[config.mk]
export PLATFORM = asap7
export DESIGN_NAME = instr_encoder
export DESIGN_NICKNAME = d
export VERILOG_FILES = /design/src/rtl/instr_encoder.sv
export SDC_FILE = /design/constraint.sdc
export NUM_CORES = 1
export LEC_CHECK = 0
export BUFFER_PORTS_ARGS = -buffer_cell BUFx2_ASAP7_75t_R
export CAP_MARGIN = 30
export CORE_MARGIN = 1.2
export CORE_UTILIZATION = 25
export CORNER = TC
export CTS_BUF_LIST = BUFx8_ASAP7_75t_R BUFx16f_ASAP7_75t_R
export DETAILED_ROUTE_END_ITERATION = 8
export SLEW_MARGIN = 30
export SYNTH_ARGS = -nofsm -noshare
export SYNTH_HDL_FRONTEND = slang
export SYNTH_SLANG_ARGS = --single-unit
export TNS_END_PERCENT = 1
[constraint.sdc]
# times in ps, capacitances in fF
create_clock -name clk_i -period 240 [get_ports clk_i]
set_input_delay 24 -clock clk_i [delete_from_list [all_inputs] [get_ports clk_i]]
set_output_delay 24 -clock clk_i [all_outputs]
set_load 5 [all_outputs]
[src/rtl/instr_encoder.sv]
// Program-load encoder: turns a stream of mnemonic descriptors into 32-bit
// MIPS-style words and writes them to consecutive instruction-memory addresses.
module instr_encoder #(
    parameter int ADDR_WIDTH = 6
) (
    input  logic                  clk_i,
    input  logic                  rst_ni,
    input  logic                  start_i,
    input  logic [ADDR_WIDTH-1:0] base_i,
    input  logic [ADDR_WIDTH:0]   len_i,
    input  logic                  in_valid_i,
    output logic                  in_ready_o,
    input  logic [4:0]            kind_i,
    input  logic [4:0]            rs_i,
    input  logic [4:0]            rt_i,
    input  logic [4:0]            rd_i,
    input  logic [4:0]            shamt_i,
    input  logic [15:0]           imm_i,
    input  logic [25:0]           target_i,
    output logic                  we_o,
    output logic [ADDR_WIDTH-1:0] waddr_o,
    output logic [31:0]           wdata_o,
    output logic                  busy_o,
    output logic                  done_o,
    output logic                  err_o,
    output logic [ADDR_WIDTH:0]   count_o
);

    typedef enum logic {S_IDLE, S_RUN} state_e;

    localparam logic [ADDR_WIDTH:0] MAX_LEN = {1'b1, {ADDR_WIDTH{1'b0}}};

    function automatic logic [ADDR_WIDTH:0] sat_len(input logic [ADDR_WIDTH:0] len);
        return (len > MAX_LEN) ? MAX_LEN : len;
    endfunction

    function automatic logic is_legal(input logic [4:0] kind);
        return kind <= 5'd18;
    endfunction

    function automatic logic [31:0] encode(
        input logic [4:0]  kind,
        input logic [4:0]  rs,
        input logic [4:0]  rt,
        input logic [4:0]  rd,
        input logic [4:0]  shamt,
        input logic [15:0] imm,
        input logic [25:0] target
    );
        logic [5:0] funct;
        logic [5:0] op;
        logic [31:0] word;
        funct = 6'b000000;
        op    = 6'b000000;
        word  = 32'h0;
        case (kind)
            5'd0:  funct = 6'b000000;
            5'd1:  funct = 6'b000010;
            5'd2:  funct = 6'b000011;
            5'd3:  funct = 6'b100000;
            5'd4:  funct = 6'b100010;
            5'd5:  funct = 6'b100100;
            5'd6:  funct = 6'b100101;
            5'd7:  funct = 6'b101010;
            5'd8:  funct = 6'b001000;
            5'd9:  op    = 6'b000010;
            5'd10: op    = 6'b000011;
            5'd11: op    = 6'b000100;
            5'd12: op    = 6'b000101;
            5'd13: op    = 6'b001000;
            5'd14: op    = 6'b001010;
            5'd15: op    = 6'b001100;
            5'd16: op    = 6'b001101;
            5'd17: op    = 6'b100011;
            5'd18: op    = 6'b101011;
            default: op  = 6'b000000;
        endcase
        // Shifts take no rs; JR carries only rs; the remaining R-types carry no shamt
        if (kind <= 5'd2) begin
            word = {6'b000000, 5'd0, rt, rd, shamt, funct};
        end else if (kind <= 5'd7) begin
            word = {6'b000000, rs, rt, rd, 5'd0, funct};
        end else if (kind == 5'd8) begin
            word = {6'b000000, rs, 5'd0, 5'd0, 5'd0, funct};
        end else if (kind <= 5'd10) begin
            word = {op, target};
        end else begin
            word = {op, rs, rt, imm};
        end
        return word;
    endfunction

    state_e                state_q, state_d;
    logic [ADDR_WIDTH-1:0] addr_q, addr_d;
    logic [ADDR_WIDTH:0]   rem_q, rem_d;
    logic                  we_q, we_d;
    logic [ADDR_WIDTH-1:0] waddr_q, waddr_d;
    logic [31:0]           wdata_q, wdata_d;
    logic                  done_q, done_d;
    logic                  err_q, err_d;
    logic [ADDR_WIDTH:0]   count_q, count_d;
    logic [ADDR_WIDTH:0]   len_sat;

    assign len_sat = sat_len(len_i);

    always_comb begin
        state_d = state_q;
        addr_d  = addr_q;
        rem_d   = rem_q;
        we_d    = 1'b0;
        waddr_d = waddr_q;
        wdata_d = wdata_q;
        done_d  = 1'b0;
        err_d   = err_q;
        count_d = count_q;
        case (state_q)
            S_IDLE: begin
                if (start_i) begin
                    count_d = '0;
                    err_d   = 1'b0;
                    if (len_sat != '0) begin
                        state_d = S_RUN;
                        addr_d  = base_i;
                        rem_d   = len_sat;
                    end else begin
                        done_d = 1'b1;
                    end
                end
            end
            S_RUN: begin
                if (in_valid_i) begin
                    if (is_legal(kind_i)) begin
                        we_d    = 1'b1;
                        waddr_d = addr_q;
                        wdata_d = encode(kind_i, rs_i, rt_i, rd_i, shamt_i, imm_i, target_i);
                        addr_d  = addr_q + 1'b1;
                        rem_d   = rem_q - 1'b1;
                        count_d = count_q + 1'b1;
                        if (rem_q == {{ADDR_WIDTH{1'b0}}, 1'b1}) begin
                            state_d = S_IDLE;
                            done_d  = 1'b1;
                        end
                    end else begin
                        err_d = 1'b1;
                    end
                end
            end
            default: state_d = S_IDLE;
        endcase
    end

    // Control and visible outputs: cleared asynchronously
    always_ff @(posedge clk_i or negedge rst_ni) begin
        if (!rst_ni) begin
            state_q <= S_IDLE;
            we_q    <= 1'b0;
            waddr_q <= '0;
            wdata_q <= '0;
            done_q  <= 1'b0;
            err_q   <= 1'b0;
            count_q <= '0;
        end else begin
            state_q <= state_d;
            we_q    <= we_d;
            waddr_q <= waddr_d;
            wdata_q <= wdata_d;
            done_q  <= done_d;
            err_q   <= err_d;
            count_q <= count_d;
        end
    end

    // Session pointers are always reloaded before use, so they carry no reset
    always_ff @(posedge clk_i) begin
        addr_q <= addr_d;
        rem_q  <= rem_d;
    end

    assign in_ready_o = (state_q == S_RUN);
    assign busy_o     = (state_q == S_RUN);
    assign we_o       = we_q;
    assign waddr_o    = waddr_q;
    assign wdata_o    = wdata_q;
    assign done_o     = done_q;
    assign err_o      = err_q;
    assign count_o    = count_q;

endmodule

[asap7_excerpts/config.mk]
# Some lines of asap7/config.mk
# A value set with ?= is a default, which the design's own settings replace.
export DONT_USE_CELLS          = *x1p*_ASAP7* *xp*_ASAP7*
export DONT_USE_CELLS          += SDF* ICG*
export IO_PLACER_H             ?= M4
export IO_PLACER_V             ?= M5
export MIN_ROUTING_LAYER       ?= M2
export MIN_CLK_ROUTING_LAYER   ?= M4
export MAX_ROUTING_LAYER       ?= M7
[asap7_excerpts/tech.lef]
# Some lines of asap7/lef/asap7_tech_1x_201209.lef
LAYER M2
  TYPE ROUTING ;
  DIRECTION HORIZONTAL ;
  WIDTH 0.018 ;
  PITCH 0.045 0.036 ;
END M2
LAYER M3
  TYPE ROUTING ;
  DIRECTION VERTICAL ;
  PITCH 0.036 ;
  WIDTH 0.018 ;
END M3
LAYER M4
  TYPE ROUTING ;
  DIRECTION HORIZONTAL ;
  PITCH 0.048 ;
  WIDTH 0.024 ;
END M4
LAYER M5
  TYPE ROUTING ;
  DIRECTION VERTICAL ;
  PITCH 0.048 ;
  WIDTH 0.024 ;
END M5
LAYER M6
  TYPE ROUTING ;
  DIRECTION HORIZONTAL ;
  PITCH 0.064 ;
  WIDTH 0.032 ;
END M6
LAYER M7
  TYPE ROUTING ;
  DIRECTION VERTICAL ;
  PITCH 0.064 ;
  WIDTH 0.032 ;
  TYPE ROUTING ;
  DIRECTION VERTICAL ;
END M7
# Some lines of asap7/lef/asap7sc7p5t_28_R_1x_220121a.lef
SITE asap7sc7p5t
  CLASS CORE ;
  SIZE 0.054 BY 0.270 ;
END asap7sc7p5t
[asap7_excerpts/setRC.tcl]
# Some lines of asap7/setRC.tcl
# kohm/um and fF/um, for estimates until the routed wires are extracted.
set_layer_rc -layer M2 -resistance 4.62311E-02 -capacitance 1.84542E-01
set_layer_rc -layer M3 -resistance 3.63251E-02 -capacitance 1.53955E-01
set_layer_rc -layer M4 -resistance 2.03083E-02 -capacitance 1.89434E-01
set_layer_rc -layer M5 -resistance 1.93005E-02 -capacitance 1.71593E-01
set_layer_rc -layer M6 -resistance 1.18619E-02 -capacitance 1.76146E-01
set_layer_rc -layer M7 -resistance 1.25311E-02 -capacitance 1.47030E-01
set_wire_rc -signal -resistance 3.23151E-02 -capacitance 1.73323E-01
set_wire_rc -clock -resistance 5.13971E-02 -capacitance 1.44549E-01
[asap7_excerpts/cells.lib]
/* Excerpt of the cell library that the flow read, with its values unchanged. It holds, for a
   selection of cell families, the type with the most instances after synthesis of the first run.
   Some cells of the worst setup path after synthesis of the first run are included. Delay tables
   are given for some arcs of that path. Further tables are examples, with their first few index
   points only. All files have the units and conditions of the first. Other cells, attributes and
   tables are omitted. */
/* asap7/lib/NLDM/asap7sc7p5t_AO_RVT_TT_nldm_211120.lib.gz */
library (asap7sc7p5t_AO_RVT_TT_nldm_211120) {
  delay_model : table_lookup;
  capacitive_load_unit (1,ff);
  leakage_power_unit : "1pW";
  time_unit : "1ps";
  voltage_unit : "1V";
  nom_temperature : 25;
  nom_voltage : 0.7;
  operating_conditions (PVT_0P7V_25C) {
    process : 1;
    temperature : 25;
    voltage : 0.7;
  }
  cell (AO21x1_ASAP7_75t_R) {
    area : 0.08748;
    leakage_power () {
      value : 121.333;
    }
    pin (Y) {
      direction : output;
      function : "(A1 * A2) + (B)";
    }
    pin (A1) {
      direction : input;
      capacitance : 0.556025;
      rise_capacitance : 0.556025;
      fall_capacitance : 0.547479;
    }
    pin (A2) {
      direction : input;
      capacitance : 0.57002;
      rise_capacitance : 0.57002;
      fall_capacitance : 0.56961;
    }
    pin (B) {
      direction : input;
      capacitance : 0.570737;
      rise_capacitance : 0.56451;
      fall_capacitance : 0.570737;
    }
  }
}
/* asap7/lib/NLDM/asap7sc7p5t_INVBUF_RVT_TT_nldm_220122.lib.gz */
library (asap7sc7p5t_INVBUF_RVT_TT_nldm_211120) {
  lu_table_template (delay_template_7x7_x1) {
    variable_1 : input_net_transition;
    variable_2 : total_output_net_capacitance;
  }
  cell (BUFx6f_ASAP7_75t_R) {
    area : 0.1458;
    pin (Y) {
      direction : output;
      function : "A";
      timing () {
        related_pin : "A";
        timing_sense : positive_unate;
        timing_type : combinational;
        cell_fall (delay_template_7x7_x1) {
          index_1 ("5, 10, 20, 40, 80, 160, 320");
          index_2 ("2.88, 5.76, 11.52, 23.04, 46.08, 92.16, 184.32");
          values ( \
            "15.8558, 18.1043, 21.8641, 28.5753, 41.4033, 66.7055, 117.228", \
            "17.6858, 19.9362, 23.7036, 30.4251, 43.2495, 68.5685, 119.083", \
            "21.2604, 23.4789, 27.2467, 33.9522, 46.7578, 72.028, 122.543", \
            "27.2737, 29.6023, 33.501, 40.2615, 53.0502, 78.4474, 128.971", \
            "35.5785, 38.1133, 42.1747, 49.1103, 61.9839, 87.2891, 137.748", \
            "46.8189, 49.6562, 54.0969, 61.3466, 74.2953, 99.6163, 150.213", \
            "62.2754, 65.5446, 70.569, 78.3292, 91.6669, 116.761, 167" \
          );
        }
      }
    }
    pin (A) {
      direction : input;
      capacitance : 1.20287;
      rise_capacitance : 1.20169;
      fall_capacitance : 1.20287;
    }
  }
  cell (INVx1_ASAP7_75t_R) {
    area : 0.04374;
    leakage_power () {
      value : 51.1588;
    }
    pin (Y) {
      direction : output;
      function : "!A";
    }
    pin (A) {
      direction : input;
      capacitance : 0.619928;
      rise_capacitance : 0.619928;
      fall_capacitance : 0.619647;
    }
  }
}
/* asap7/lib/NLDM/asap7sc7p5t_OA_RVT_TT_nldm_211120.lib.gz */
library (asap7sc7p5t_OA_RVT_TT_nldm_211120) {
  power_lut_template (power_template_7x7_x1) {
    variable_1 : input_transition_time;
    variable_2 : total_output_net_capacitance;
  }
  cell (OA211x2_ASAP7_75t_R) {
    area : 0.11664;
    leakage_power () {
      value : 158.446;
    }
    pin (Y) {
      direction : output;
      function : "(A1 * B * C) + (A2 * B * C)";
      internal_power () {
        related_pin : "C";
        when : "(!A1 * A2 * B)";
        rise_power (power_template_7x7_x1) {
          index_1 ("5, 10, 20");
          index_2 ("1.44, 2.88");
          values ( \
            "0.182451, 0.188444", \
            "0.18054, 0.186668", \
            "0.179179, 0.184837" \
          );
        }
      }
    }
    pin (A1) {
      direction : input;
      capacitance : 0.488092;
      rise_capacitance : 0.483123;
      fall_capacitance : 0.488092;
    }
    pin (A2) {
      direction : input;
      capacitance : 0.516908;
      rise_capacitance : 0.516651;
      fall_capacitance : 0.516908;
    }
    pin (B) {
      direction : input;
      capacitance : 0.393812;
      rise_capacitance : 0.393812;
      fall_capacitance : 0.387549;
    }
    pin (C) {
      direction : input;
      capacitance : 0.404454;
      rise_capacitance : 0.404454;
      fall_capacitance : 0.395856;
    }
  }
}
/* asap7/lib/NLDM/asap7sc7p5t_SEQ_RVT_TT_nldm_220123.lib */
library (asap7sc7p5t_SEQ_RVT_TT_nldm_220123) {
  lu_table_template (delay_template_7x7) {
    variable_1 : input_net_transition;
    variable_2 : total_output_net_capacitance;
  }
  power_lut_template (passive_power_template_7x1) {
    variable_1 : input_transition_time;
  }
  cell (DFFASRHQNx1_ASAP7_75t_R) {
    area : 0.37908;
    leakage_power () {
      value : 288.555;
    }
    pin (QN) {
      direction : output;
      function : "IQN";
      timing () {
        related_pin : "CLK";
        timing_sense : non_unate;
        timing_type : rising_edge;
        cell_rise (delay_template_7x7) {
          index_1 ("5, 10, 20, 40, 80, 160, 320");
          index_2 ("0.72, 1.44, 2.88, 5.76, 11.52, 23.04, 46.08");
          values ( \
            "51.286, 56.4726, 65.0016, 79.1087, 103.387, 149.391, 240.437", \
            "53.0107, 58.1956, 66.7304, 80.8384, 105.117, 151.12, 242.151", \
            "56.3661, 61.5683, 70.0939, 84.197, 108.496, 154.343, 245.679", \
            "61.9452, 67.1315, 75.668, 89.7751, 114.05, 160.054, 251.087", \
            "69.8395, 75.034, 83.5705, 97.6775, 121.97, 167.944, 259.157", \
            "80.5917, 85.7686, 94.3048, 108.414, 132.658, 178.637, 269.669", \
            "94.6007, 99.7828, 108.309, 122.414, 146.703, 192.672, 283.54" \
          );
        }
      }
    }
    pin (CLK) {
      direction : input;
      capacitance : 0.462899;
      rise_capacitance : 0.462899;
      fall_capacitance : 0.461096;
      internal_power () {
        when : "(!D * !RESETN * !SETN * !QN)";
        rise_power (passive_power_template_7x1) {
          index_1 ("5, 10");
          values ( \
            "0.267014, 0.264108" \
          );
        }
      }
    }
    pin (D) {
      direction : input;
      capacitance : 0.561679;
      rise_capacitance : 0.561679;
      fall_capacitance : 0.558755;
    }
    pin (RESETN) {
      direction : input;
      capacitance : 0.73979;
      rise_capacitance : 0.73979;
      fall_capacitance : 0.737324;
    }
    pin (SETN) {
      direction : input;
      capacitance : 1.07945;
      rise_capacitance : 1.07724;
      fall_capacitance : 1.07945;
    }
    ff (IQN,IQNN) {
      clear : "!SETN";
      clocked_on : "CLK";
      next_state : "!D";
      preset : "!RESETN";
    }
  }
}
/* asap7/lib/NLDM/asap7sc7p5t_SIMPLE_RVT_TT_nldm_211120.lib.gz */
library (asap7sc7p5t_SIMPLE_RVT_TT_nldm_211120) {
  lu_table_template (delay_template_7x7_x1) {
    variable_1 : input_net_transition;
    variable_2 : total_output_net_capacitance;
  }
  cell (OR5x2_ASAP7_75t_R) {
    area : 0.13122;
    pin (Y) {
      direction : output;
      function : "(A) + (B) + (C) + (D) + (E)";
      timing () {
        related_pin : "C";
        timing_sense : positive_unate;
        timing_type : combinational;
        cell_fall (delay_template_7x7_x1) {
          index_1 ("5, 10, 20, 40, 80, 160, 320");
          index_2 ("1.44, 2.88, 5.76, 11.52, 23.04, 46.08, 92.16");
          values ( \
            "53.2552, 58.4518, 66.5932, 79.506, 101.259, 140.421, 215.876", \
            "54.3996, 59.6057, 67.7234, 80.67, 102.407, 141.558, 217.028", \
            "56.4595, 61.6536, 69.7851, 82.7386, 104.453, 143.644, 219.075", \
            "60.275, 65.476, 73.6096, 86.5633, 108.294, 147.463, 222.909", \
            "67.45, 72.6441, 80.8973, 93.8941, 115.574, 154.689, 230.117", \
            "78.4742, 83.9434, 92.4244, 105.734, 127.87, 167.446, 242.964", \
            "95.5732, 101.402, 110.337, 124.062, 146.589, 186.541, 262.612" \
          );
        }
      }
    }
    pin (A) {
      direction : input;
      capacitance : 0.517105;
      rise_capacitance : 0.517105;
      fall_capacitance : 0.514961;
    }
    pin (B) {
      direction : input;
      capacitance : 0.469478;
      rise_capacitance : 0.457891;
      fall_capacitance : 0.469478;
    }
    pin (C) {
      direction : input;
      capacitance : 0.467634;
      rise_capacitance : 0.455843;
      fall_capacitance : 0.467634;
    }
    pin (D) {
      direction : input;
      capacitance : 0.469152;
      rise_capacitance : 0.456559;
      fall_capacitance : 0.469152;
    }
    pin (E) {
      direction : input;
      capacitance : 0.506193;
      rise_capacitance : 0.492703;
      fall_capacitance : 0.506193;
    }
  }
}
After elaboration in Yosys (flattened, before gate mapping)

Cells that the tools add are included.

Output and inout port bits: 50
Logic and storage cells: 87
Flip-flop bits (word level): 62
Input bits: 84

Add/sub/neg operators: 3
Reductions and logical operators: 5
Order comparisons: 5
Multiplexer cells: 40
Bitwise gates (word level): 1
Equality and inequality tests: 24

Operators with widths:

| operator            | number |
|---|---|
| $mux 32             | 3 |
| $pmux 6 s10         | 1 |
| $mux 7              | 8 |
| $pmux 6 s8          | 1 |
| $eq 5x4->1 const B  | 8 |
| $pmux 7 s2          | 2 |
| $mux 26             | 1 |
| $mux 6              | 4 |
| $eq 5x3->1 const B  | 4 |
| $mux 1              | 16 |
| $eq 5x5->1 const B  | 3 |
| $pmux 6 s2          | 1 |
| $eq 5x2->1 const B  | 2 |
| $reduce_and 3->1    | 3 |
| $ne 2x2->1 const B  | 4 |
| $add 7x1->7 const B | 1 |
| $eq 7x1->1 const B  | 1 |
| $gt 7x7->1 const B  | 1 |
| $reduce_bool 7->1   | 1 |
| $sub 7x1->7 const B | 1 |
| $add 6x1->6 const B | 1 |
| $pmux 1 s2          | 3 |
| $eq 5x1->1 const B  | 1 |
| $le 5x2->1 const B  | 1 |
| other kinds (6)     | 6 |

Longest topological paths before layout

Gate-level depths: netlist of the first run.

Depth after elaboration: 6
Mapped depth: 7
Mapped depth without buffers: 5

Worst setup path after synthesis of the first run

Ideal clock, no wire load.

Path type: register -> register
From: register state_q, in the netlist busy_o
To: register addr_q[4]
Data required time: 218.4 ps
Path slack: -14.7 ps
Cell stages (with the launch flop): 6
Buffers on the path: 1
Setup time: 21.6 ps
Period minus slack after synthesis: 254.7 ps
Arrival: 233.1 ps
Cells stage by stage: DFFASRHQNx1 INVx1 OR5x2 BUFx6f OA211x2 OAI22x1

Cells in the longest elaborated chain, start to end: 3
Elaborated cells between the ends (all ways): 7
Classes of those cells: 4 x eq/ne; 1 x mux; 1 x bitwise; 1 x reduce/logical

Ends and longest elaborated chain:

| what                              | line | RTL |
|---|---|---|
| from (decl)                       | 93   | `state_e state_q, state_d;` |
| from (signal assigned)            | 163  | `state_q <= state_d;` |
| $not 1->1                         | --   |  |
| $ne 2x2->1 (no source line)       | --   |  |
| $reduce_and 4->1 (no source line) | --   |  |
| to (signal assigned)              | 175  | `addr_q <= addr_d;` |
| to (decl)                         | 94   | `logic [ADDR_WIDTH-1:0] addr_q, addr_d;` |

Several ways; a longest one is shown, not always the timed one.
A chain may end at the register's enable or synchronous reset.

Worst setup path in the final report of the first run

From: register state_q, in the netlist busy_o
To: register rem_q[5]

Cells in the longest elaborated chain, start to end: 3
Elaborated cells between the ends (all ways): 7
Classes of those cells: 4 x eq/ne; 1 x mux; 1 x bitwise; 1 x reduce/logical

Ends and longest elaborated chain:

| what                              | line | RTL |
|---|---|---|
| $not 1->1                         | --   |  |
| $ne 2x2->1 (no source line)       | --   |  |
| $reduce_and 4->1 (no source line) | --   |  |
| to (signal assigned)              | 176  | `rem_q <= rem_d;` |
| to (decl)                         | 95   | `logic [ADDR_WIDTH:0] rem_q, rem_d;` |

Several ways; a longest one is shown, not always the timed one.

The excerpt's cells in the synthesized netlist of the first run

Cells by type:

| cell type                     | number | area of all instances (µm²) |
|---|---|---|
| INVx1                         | 64     | 2.799 |
| DFFASRHQNx1                   | 48     | 18.196 |
| AO21x1                        | 44     | 3.849 |
| OA211x2                       | 35     | 4.082 |
| BUFx6f                        | 1      | 0.146 |
| OR5x2                         | 1      | 0.131 |
| types not in the excerpt (33) | 226    | 26.842 |
| all cells                     | 419    | 56.046 |

Cell delays on the worst setup path before layout of the first run

Ideal clock, no wire load.

Path type: register -> register
Launch clock arrival: 0.0 ps

Arcs:

| cell type   | arc       | edge in and out | input transition (ps) | fanout | load capacitance (fF) | cell delay (ps) | arrival at the output (ps) |
|---|---|---|---|---|---|---|---|
| DFFASRHQNx1 | CLK to QN | rise to rise    | 0.0                   | 3      | 2.01                  | 58.1            | 58.1 |
| INVx1       | A to Y    | rise to fall    | 31.5                  | 7      | 4.94                  | 29.1            | 87.2 |
| OR5x2       | C to Y    | fall to fall    | 38.1                  | 6      | 4.04                  | 68.4            | 155.6 |
| BUFx6f      | A to Y    | fall to fall    | 29.8                  | 10     | 5.02                  | 25.9            | 181.5 |
| OA211x2     | C to Y    | fall to fall    | 11.0                  | 1      | 0.98                  | 37.7            | 219.2 |
| OAI22x1     | B1 to Y   | fall to rise    | 14.0                  | 1      | 0.56                  | 13.9            | 233.1 |

Arrival: 233.1 ps
Data required time: 218.4 ps
Path slack: -14.7 ps

==> impl_metrics.env, run 1 <==
export IMPL_crit_type="register to register"
export IMPL_clock_sinks=61
export IMPL_start_util=0.258
export IMPL_hp_class="input port to async pin"
export IMPL_ctsRootBufferMaster="BUFx8"
export IMPL_routed_via_density=6.75
export IMPL_p_int_uw=771
export IMPL_drc_errors=0
export IMPL_antenna_diode_count=0
export IMPL_max_clock_freq_ghz=4.12
export IMPL_setup_viol_count_final=11
export IMPL_grt_total_usage=0.0643
export IMPL_power_frac_seq=0.368
export IMPL_p_switching_uw=462
export IMPL_cts_max_path_buffers=2
export IMPL_r2r_start="busy_o$_DFF_PN0_"
export IMPL_powerDensity_nw_per_um2=16400
export IMPL_p_sw_frac=0.375
export IMPL_crit_path_max_fanout=8
export IMPL_power_frac_comb=0.434
export IMPL_syn2layout_area_growth_pct=33.9
export IMPL_overflow=0
export IMPL_drt_initial_drc_count=134
export IMPL_layout_nets=704
export IMPL_ir_drop_mv=3.31
export IMPL_setup_tns_ps=-17.5
export IMPL_synth_compound_area_frac=0.337
export IMPL_place_gp_congestion=0.531
export IMPL_hold_viol_final=0
export IMPL_boundaryPins=134
export IMPL_antenna_left=0
export IMPL_cts_tree="done"
export IMPL_fp_dieH_um=17.4
export IMPL_core_um2=217
export IMPL_synth_yosys_seq_area_share=0.392
export IMPL_max_slew_margin=0.622
export IMPL_fin_skew_ps=2.32
export IMPL_finalMaxSlewViolations=0
export IMPL_dp_hpwl_um=1190
export IMPL_synthSimpleGateAreaFrac=0.155
export IMPL_busiest_layer="M2"
export IMPL_grt_first_pass_wirelength_um=2460
export IMPL_h_tree_depth=3
export IMPL_crit_path_end_kind="register"
export IMPL_syn_area_um2=56.0
export IMPL_min_period_ps=243
export IMPL_synth_comb_area_leader="compound AO/OA/AOI/OAI gates"
export IMPL_worst_pin_slew_ps=121
export IMPL_post_drt_wl_per_cell_um=2.18
export IMPL_dieArea_um2=302
export IMPL_io_buffers=132
export IMPL_power_mw=1.23
export IMPL_grt_pass1_vias=4760
export IMPL_m2_usage=0.140
export IMPL_layout_drive_gt1_share=0.454
export IMPL_via_count=4949
export IMPL_netlist_instances=419
export IMPL_clk_pin_slew_ps=14
export IMPL_crit_arrival_ps=288
export IMPL_place_worst_setup_slack_ps=-13.1
export IMPL_fin_crit_sh=1.01
export IMPL_worstReg2RegEnd="rem_q[5]$_DFFE_PP_"
export IMPL_totalWireLength_um=1600
export IMPL_firstDrtPassIters=4
export IMPL_cp_slowest_stage_delay_ps=76
export IMPL_ys_ff_latch=61
export IMPL_slowest_stage="DFFASRHQNx1"
export IMPL_synth_flop_cell="DFFASRHQNx1"
export IMPL_place_area_um2=71.7
export IMPL_yosysWarnings=1
export IMPL_start_kind="register"
export IMPL_status="finished, violations left"
export IMPL_postSynth_asyncResetShare=0.787
export IMPL_synth_adder_area_share=0.00234
export IMPL_p_leak_nw=56.8
export IMPL_grt_use_m3=0.119
export IMPL_setup_slack_ps=-2.73
export IMPL_rows=54
export IMPL_maxCapViolCount=0
export IMPL_grt_max_degree=42
export IMPL_grt_setup_unrepaired="yes"
export IMPL_grt_use_m4=0.0270
export IMPL_cp_cell_sequence="INVx2, OR5x2, OAI21x1, BUFx6f, BUFx6f, OAI22x1"
export IMPL_syn_avg_cell_area_um2=0.134
export IMPL_cts_buffers_inserted=9
export IMPL_final_cell_mix="BUFx2 (138), INVx1 (68), DFFASRHQNx1 (48), TIEHIx1 (48), AO21x1 (44)"
export IMPL_clk_latency_ps=52
export IMPL_reg2reg_slack_ps=-3
export IMPL_final_common_cell="BUFx2"
export IMPL_cpMostUsedCell="BUFx6f"
export IMPL_synth_cell_types=39
export IMPL_violations="negative setup slack"
export IMPL_required_ps=286
export IMPL_design_area_um2=75.1
export IMPL_synth_xor_area_share=0.0114
export IMPL_reg2reg_depth=6
export IMPL_fp_dieW_um=17.4
export IMPL_n_fill_cell=1057
export IMPL_clkPwrFrac=0.198
-- worst max-delay path, delay by kind of cell, from the launching register on --
family	cells	cell delay (ps)
compound gates	2	30
flops	1	76
buf+inv	3	62
simple gates	1	65
-- repair_timing --
item	in CTS	in global routing
gates resized for setup	4	9
setup buffers	2	0
hold endpoints to repair	30	0
gates cloned	1	1
pin swaps	9	4
endpoints found under the setup margin	19	35
hold buffers	8	0
-- area by class of cell --
| type | instances | area (µm²) | area share |
|---|---|---|---|
| clock buffers | 9 | 1.57 | 0.0210 |
| flip-flops and latches | 61 | 22.0 | 0.293 |
| clock inverters | 7 | 0.335 | 0.00447 |
| inverters | 65 | 2.87 | 0.0383 |
| multi-input cells | 256 | 28.5 | 0.380 |
| tie cells | 49 | 2.14 | 0.0285 |
| repair buffers | 178 | 14.5 | 0.193 |
| well taps | 108 | 3.15 | 0.0419 |
-- Yosys cell counts (2+ instances only) --
cell type | number | area (µm²)
AOI22x1 | 3 | 0.437
BUFx2 | 31 | 2.26
OR4x1 | 5 | 0.510
OA21x2 | 11 | 1.12
AND4x1 | 2 | 0.204
AO31x2 | 5 | 1.17
XNOR2x2 | 3 | 0.481
AO221x1 | 20 | 2.92
BUFx3 | 3 | 0.262
AO211x2 | 2 | 0.467
OR3x1 | 8 | 0.700
OA22x2 | 6 | 0.875
AND2x2 | 19 | 1.66
AO21x1 | 44 | 3.85
DFFASRHQNx1 | 48 | 18.2
INVx1 | 64 | 2.80
OR5x1 | 2 | 0.233
OA211x2 | 35 | 4.08
AND5x1 | 6 | 0.700
OAI22x1 | 8 | 1.17
AND3x1 | 29 | 2.54
AO32x1 | 3 | 0.350
AOI21x1 | 8 | 0.933
OA31x2 | 2 | 0.437
OAI21x1 | 6 | 0.700
NOR2x1 | 5 | 0.437
DFFHQNx1 | 13 | 3.79
NAND2x1 | 14 | 1.22
OR2x2 | 4 | 0.350
-- sequential cells by signal, indices dropped and copies added (netlist names) --
register and count:
count_o 7, wdata_o 31, waddr_o 6, busy_o 1, addr_q 6, done_o 1, err_o 1, we_o 1
rem_q 7
-- power by group through the flow --
| stage | Clock, mW | Sequential (mW) | Combinational [mW] |
|---|---|---|---|
| 4_1_cts | 0.249 | 0.454 | 0.537 |
| 2_1_floorplan | 0 | 0.455 | 0.383 |
| 3_5_place_dp | 0 | 0.460 | 0.531 |
| 6_report | 0.244 | 0.454 | 0.536 |
| 3_3_place_gp | 0 | 0.459 | 0.525 |
| 5_1_grt | 0.260 | 0.460 | 0.560 |
-- per-layer routing --
metal | wire length [µm] | vias up
M7 | 0 | -
M2 | 605 | 2658
M3 | 720 | 326
M4 | 155 | 105
M1 | - | 1858
M5 | 115 | 2
M6 | 0 | 0
-- cells by family after synthesis --
group	after synthesis
AO/OA/AOI/OAI	155
buffers and inverters	101
AND/OR/NAND/NOR	95
flip-flops	61
XOR/XNOR	4
other	2
adder cells (fa/ha/maj)	1
-- per-stage QoR --
step                       util  cells  hold WS [ps]
after global placement    0.330    705          45.0
after global routing      0.345    733          2.32
after floorplan               -    466          2.84
after CTS                 0.344    732          1.84
after detailed placement  0.330    705          45.3
final                     0.345    733         0.805
-- worst max path at each step --
stage                      from                 end  cells after the start
3_3_place_gp   busy_o$_DFF_PN0_  rem_q[1]$_DFFE_PP_                      5
6_report       busy_o$_DFF_PN0_  rem_q[5]$_DFFE_PP_                      6
3_5_place_dp   busy_o$_DFF_PN0_  rem_q[0]$_DFFE_PP_                      5
2_1_floorplan  busy_o$_DFF_PN0_  rem_q[2]$_DFFE_PP_                      5
4_1_cts        busy_o$_DFF_PN0_          in_ready_o                      3
5_1_grt        busy_o$_DFF_PN0_  rem_q[0]$_DFFE_PP_                      5
(Power assumes the default switching activity.)
==> inputs of run 2 (changes only) <==
- PLACE_DENSITY_LB_ADDON: default -> 0.12
==> impl_metrics.env, run 2 (synthesis results as in run 1) <==
export IMPL_clock_sinks=61
export IMPL_grt_pass1_vias=4695
export IMPL_boundaryPins=134
export IMPL_worstReg2RegEnd="wdata_o[2]$_DFFE_PN0P_"
export IMPL_io_buffers=132
export IMPL_worst_pin_slew_ps=77.7
export IMPL_layout_nets=709
export IMPL_crit_type="register to register"
export IMPL_antenna_diode_count=0
export IMPL_place_gp_congestion=0.528
export IMPL_hold_viol_final=0
export IMPL_cts_setup_buffers=0
export IMPL_cts_buffers_inserted=9
export IMPL_antenna_left=0
export IMPL_overflow=0
export IMPL_core_um2=217
export IMPL_start_util=0.258
export IMPL_grt_first_pass_wirelength_um=2450
export IMPL_hold_depth=3
export IMPL_dieArea_um2=302
export IMPL_grt_total_usage=0.0647
export IMPL_fin_skew_ps=3.35
export IMPL_layout_drive_gt1_share=0.460
export IMPL_max_clock_freq_ghz=4.18
export IMPL_fp_dieW_um=17.4
export IMPL_power_frac_seq=0.361
export IMPL_largest_reg_flops=31
export IMPL_routed_via_density=6.60
export IMPL_status="finished, final reports clean"
export IMPL_powerDensity_nw_per_um2=16700
export IMPL_min_to="wdata_o[14]$_DFFE_PN0P_"
export IMPL_crit_arrival_ps=274
export IMPL_cts_max_path_buffers=2
export IMPL_p_sw_frac=0.367
export IMPL_maxCapViolCount=0
export IMPL_post_drt_wl_per_cell_um=2.19
export IMPL_drc_errors=0
export IMPL_power_mw=1.26
export IMPL_place_inst=712
export IMPL_final_cells=738
export IMPL_reg2reg_depth=5
export IMPL_crit_path_max_fanout=30
export IMPL_p_switching_uw=463
export IMPL_grt_setup_unrepaired="yes"
export IMPL_crit_path_end_kind="register"
export IMPL_dp_hpwl_um=1230
export IMPL_final_common_cell="BUFx2"
export IMPL_grt_max_degree=42
export IMPL_p_int_uw=798
export IMPL_n_fill_cell=1138
export IMPL_h_tree_depth=3
export IMPL_drt_initial_drc_count=89
export IMPL_r2r_start="busy_o$_DFF_PN0_"
export IMPL_final_cell_mix="BUFx2 (140), INVx1 (66), DFFASRHQNx1 (48), TIEHIx1 (48), AO21x1 (44)"
export IMPL_clkPwrFrac=0.217
export IMPL_reg2reg_slack_ps=0.7
export IMPL_max_slew_margin=0.757
export IMPL_cts_tree="done"
export IMPL_required_ps=275
export IMPL_clk_pin_slew_ps=15
export IMPL_totalWireLength_um=1620
export IMPL_min_from="rd_i[3]"
export IMPL_finalMaxSlewViolations=0
export IMPL_rows=54
export IMPL_clk_latency_ps=53
export IMPL_start_kind="register"
export IMPL_p_leak_nw=57.6
export IMPL_fin_crit_sh=0.997
export IMPL_min_period_ps=239
export IMPL_syn2layout_area_growth_pct=35.0
export IMPL_power_frac_comb=0.422
export IMPL_ctsRootBufferMaster="BUFx8"
export IMPL_whs_ps=5.47
export IMPL_firstDrtPassIters=3
export IMPL_ir_drop_mv=3.61
export IMPL_hp_class="input port to register"
export IMPL_setup_viol_count_final=0
export IMPL_fp_dieH_um=17.4
export IMPL_via_count=4874
[run 2: metal layers]
layer | part of all wire | GRT usage | up-vias | wire length (µm)
M2 | 0.42 | 0.147 | 2634 | 677
M3 | 0.43 | 0.116 | 265 | 699
M5 | 0.084 | 0.0391 | 4 | 135
M6 | 0 | 0 | 0 | 0
M7 | 0 | 0 | - | 0
M4 | 0.063 | 0.0180 | 107 | 102
M1 | - | - | 1864 | -
[run 2: power by group through the flow]
stage / clock (mW) / sequential, mW / combinational, mW
after global routing: 0.291 / 0.461 / 0.559
after global placement: 0 / 0.461 / 0.531
final: 0.273 / 0.455 / 0.532
after CTS: 0.281 / 0.455 / 0.537
after floorplan: 0 / 0.455 / 0.383
after detailed placement: 0 / 0.461 / 0.532
[run 2: worst max-delay path, stage by stage, from the launching register on]
cell	delay (ps)
DFFASRHQNx1	73
AO211x2	35
INVx2	16
BUFx10	30
AND3x1	33
AO221x1	21
[run 2: how the worst max path moves through the flow]
stage / startpoint / to / slack, ps
global placement: len_i[2] / rem_q[3]$_DFFE_PP_ / -4
global route: busy_o$_DFF_PN0_ / addr_q[1]$_DFFE_PP_ / -7
floorplan: busy_o$_DFF_PN0_ / rem_q[2]$_DFFE_PP_ / -0.9
detailed placement: len_i[2] / rem_q[3]$_DFFE_PP_ / -4
finish: busy_o$_DFF_PN0_ / wdata_o[2]$_DFFE_PN0P_ / 0.7
CTS: busy_o$_DFF_PN0_ / addr_q[1]$_DFFE_PP_ / 0.4
[run 2: metrics by stage]
stage	util	TNS, ps	setup WS [ps]	area, µm²
3_5_place_dp	0.334	-21.9	-3.87	72.5
2_1_floorplan	-	-2.56	-0.872	58.1
6_report	0.348	0	0.693	75.6
4_1_cts	0.347	0	0.377	75.4
3_3_place_gp	0.334	-22.7	-3.94	72.5
5_1_grt	0.348	-38.8	-6.67	75.6
[run 2: final cells by class]
| type | instances | area, µm² | share of cell area |
|---|---|---|---|
| timing repair buffer | 184 | 15.0 | 0.198 |
| sequential | 61 | 22.0 | 0.291 |
| clock inverter | 5 | 0.248 | 0.00328 |
| inverter | 65 | 2.87 | 0.0380 |
| multi-input combinational | 255 | 28.3 | 0.375 |
| clock buffer | 11 | 1.92 | 0.0254 |
| tap | 108 | 3.15 | 0.0416 |
| tie | 49 | 2.14 | 0.0283 |
[run 2: repair_timing]
item,CTS,global route
endpoints found under the setup margin,2,21
hold endpoints to repair,26,0
resized for setup,3,3
pin swaps,0,6
hold buffers,10,0
==> inputs of run 3 (changes only) <==
- CORE_UTILIZATION: 25 -> 48
- CTS_BUF_LIST: BUFx8_ASAP7_75t_R BUFx16f_ASAP7_75t_R -> default
==> impl_metrics.env, run 3 (synthesis results as in run 1) <==
export IMPL_crit_arrival_ps=286
export IMPL_hold_viol_final=0
export IMPL_min_period_ps=237
export IMPL_max_clock_freq_ghz=4.23
export IMPL_grt_first_pass_wirelength_um=2290
export IMPL_start_util=0.495
export IMPL_io_buffers=132
export IMPL_post_drt_wl_per_cell_um=1.97
export IMPL_ctsRootBufferMaster="BUFx4"
export IMPL_required_ps=289
export IMPL_grt_max_degree=42
export IMPL_final_cell_mix="BUFx2 (168), INVx1 (63), DFFASRHQNx1 (48), TIEHIx1 (48), AO21x1 (44)"
export IMPL_crit_path_end_kind="register"
export IMPL_powerDensity_nw_per_um2=16100
export IMPL_start_kind="register"
export IMPL_routed_via_density=6.94
export IMPL_p_leak_nw=60.3
export IMPL_overflow=0
export IMPL_setup_viol_count_final=0
export IMPL_place_worst_setup_slack_ps=-8.59
export IMPL_worst_pin_slew_ps=100
export IMPL_cts_tree="done"
export IMPL_crit_path_max_fanout=7
export IMPL_clock_sinks=61
export IMPL_drt_initial_drc_count=139
export IMPL_layout_nets=740
export IMPL_drc_errors=0
export IMPL_setup_tns_ps=0
export IMPL_final_cells=739
export IMPL_fin_skew_ps=4.80
export IMPL_via_count=5128
export IMPL_totalWireLength_um=1460
export IMPL_clk_pin_slew_ps=21
export IMPL_crit_type="register to register"
export IMPL_rows=39
export IMPL_dieArea_um2=174
export IMPL_cts_buffers_inserted=9
export IMPL_h_tree_depth=3
export IMPL_syn2layout_area_growth_pct=37.0
export IMPL_fp_dieW_um=13.2
export IMPL_antenna_left=0
export IMPL_grt_total_usage=0.0992
export IMPL_layout_drive_gt1_share=0.490
export IMPL_finalMaxSlewViolations=0
export IMPL_firstDrtPassIters=4
export IMPL_place_inst=674
export IMPL_cts_max_path_buffers=2
export IMPL_largest_reg_flops=31
export IMPL_maxCapViolCount=0
export IMPL_boundaryPins=134
export IMPL_status="finished, final reports clean"
export IMPL_grt_pass1_vias=4724
export IMPL_grt_setup_unrepaired="yes"
export IMPL_clk_latency_ps=62
export IMPL_antenna_diode_count=0
export IMPL_ir_drop_mv=9.36
export IMPL_fp_dieH_um=13.2
export IMPL_core_um2=113
export IMPL_final_common_cell="BUFx2"
export IMPL_fin_crit_sh=0.986
export IMPL_place_gp_congestion=0.569
export IMPL_hp_class="input port to register"
export IMPL_max_slew_margin=0.686
export IMPL_dp_hpwl_um=1040
export IMPL_setup_slack_ps=3.32
## run 3: power by group
part / switching [mW] / total [mW] / internal (mW)
Clock: 0.112 / 0.236 / 0.124
Combinational: 0.293 / 0.548 / 0.255
Sequential: 0.0599 / 0.451 / 0.391
## run 3: routing by layer
metal | share of wire | wire [µm] | GRT usage
M2 | 0.37 | 533 | 0.228
M3 | 0.45 | 648 | 0.177
M4 | 0.13 | 192 | 0.0414
M5 | 0.057 | 83 | 0.0445
M6 | 0 | 0 | 0
M7 | 0 | 0 | 0
## run 3: area by class of cell
| class | instances | area (µm²) |
|---|---|---|
| Fill cell | 642 | 36.4 |
| Inverter | 65 | 2.87 |
| Sequential cell | 61 | 22.0 |
| Multi-Input combinational cell | 256 | 28.5 |
| Clock inverter | 2 | 0.146 |
| Timing Repair Buffer | 214 | 17.2 |
| Clock buffer | 14 | 1.63 |
| Tie cell | 49 | 2.14 |
| Tap cell | 78 | 2.27 |
## run 3: worst paths after layout
| kind | from | endpoint | slack [ps] | cells past startpoint |
|---|---|---|---|---|
| worst max-delay path | busy_o$_DFF_PN0_ | addr_q[0]$_DFFE_PP_ | 3 | 5 |
| worst min-delay path | start_i | done_o$_DFF_PN0_ | 2 | 4 |
| worst max register to register | busy_o$_DFF_PN0_ | addr_q[0]$_DFFE_PP_ | 3 | 5 |
| worst min register to register | rem_q[5]$_DFFE_PP_ | rem_q[5]$_DFFE_PP_ | 54 | 1 |
| max in group asynchronous | rst_ni | wdata_o[5]$_DFFE_PN0P_ | 183 | 4 |
| min in group asynchronous | rst_ni | done_o$_DFF_PN0_ | 9 | 4 |
## run 3: timing repair
action                                  in CTS  in global routing
hold endpoints to repair                    47                  7
setup buffers                                0                 11
gates resized for setup                      4                  7
hold buffers                                30                  7
endpoints found under the setup margin      17                 34
gates cloned                                 0                  1
pin swaps                                    9                  1
## run 3: critical path, stage by stage, from the launching register on
cell,delay (ps)
DFFASRHQNx1,73
INVx2,18
OR5x2,64
OAI21x1,19
BUFx6f,26
OA22x2,23
## run 3: metrics by stage
stage / util / area (µm²) / total power, mW / hold WS [ps]
after floorplan: - / 58.1 / 0.838 / 2.84
after global placement: 0.627 / 70.9 / 0.982 / 44.4
after detailed placement: 0.627 / 70.9 / 0.990 / 44.5
after CTS: 0.663 / 75.0 / 1.23 / 0.101
after global routing: 0.679 / 76.8 / 1.28 / -0.0360
final: 0.679 / 76.8 / 1.23 / 2.01
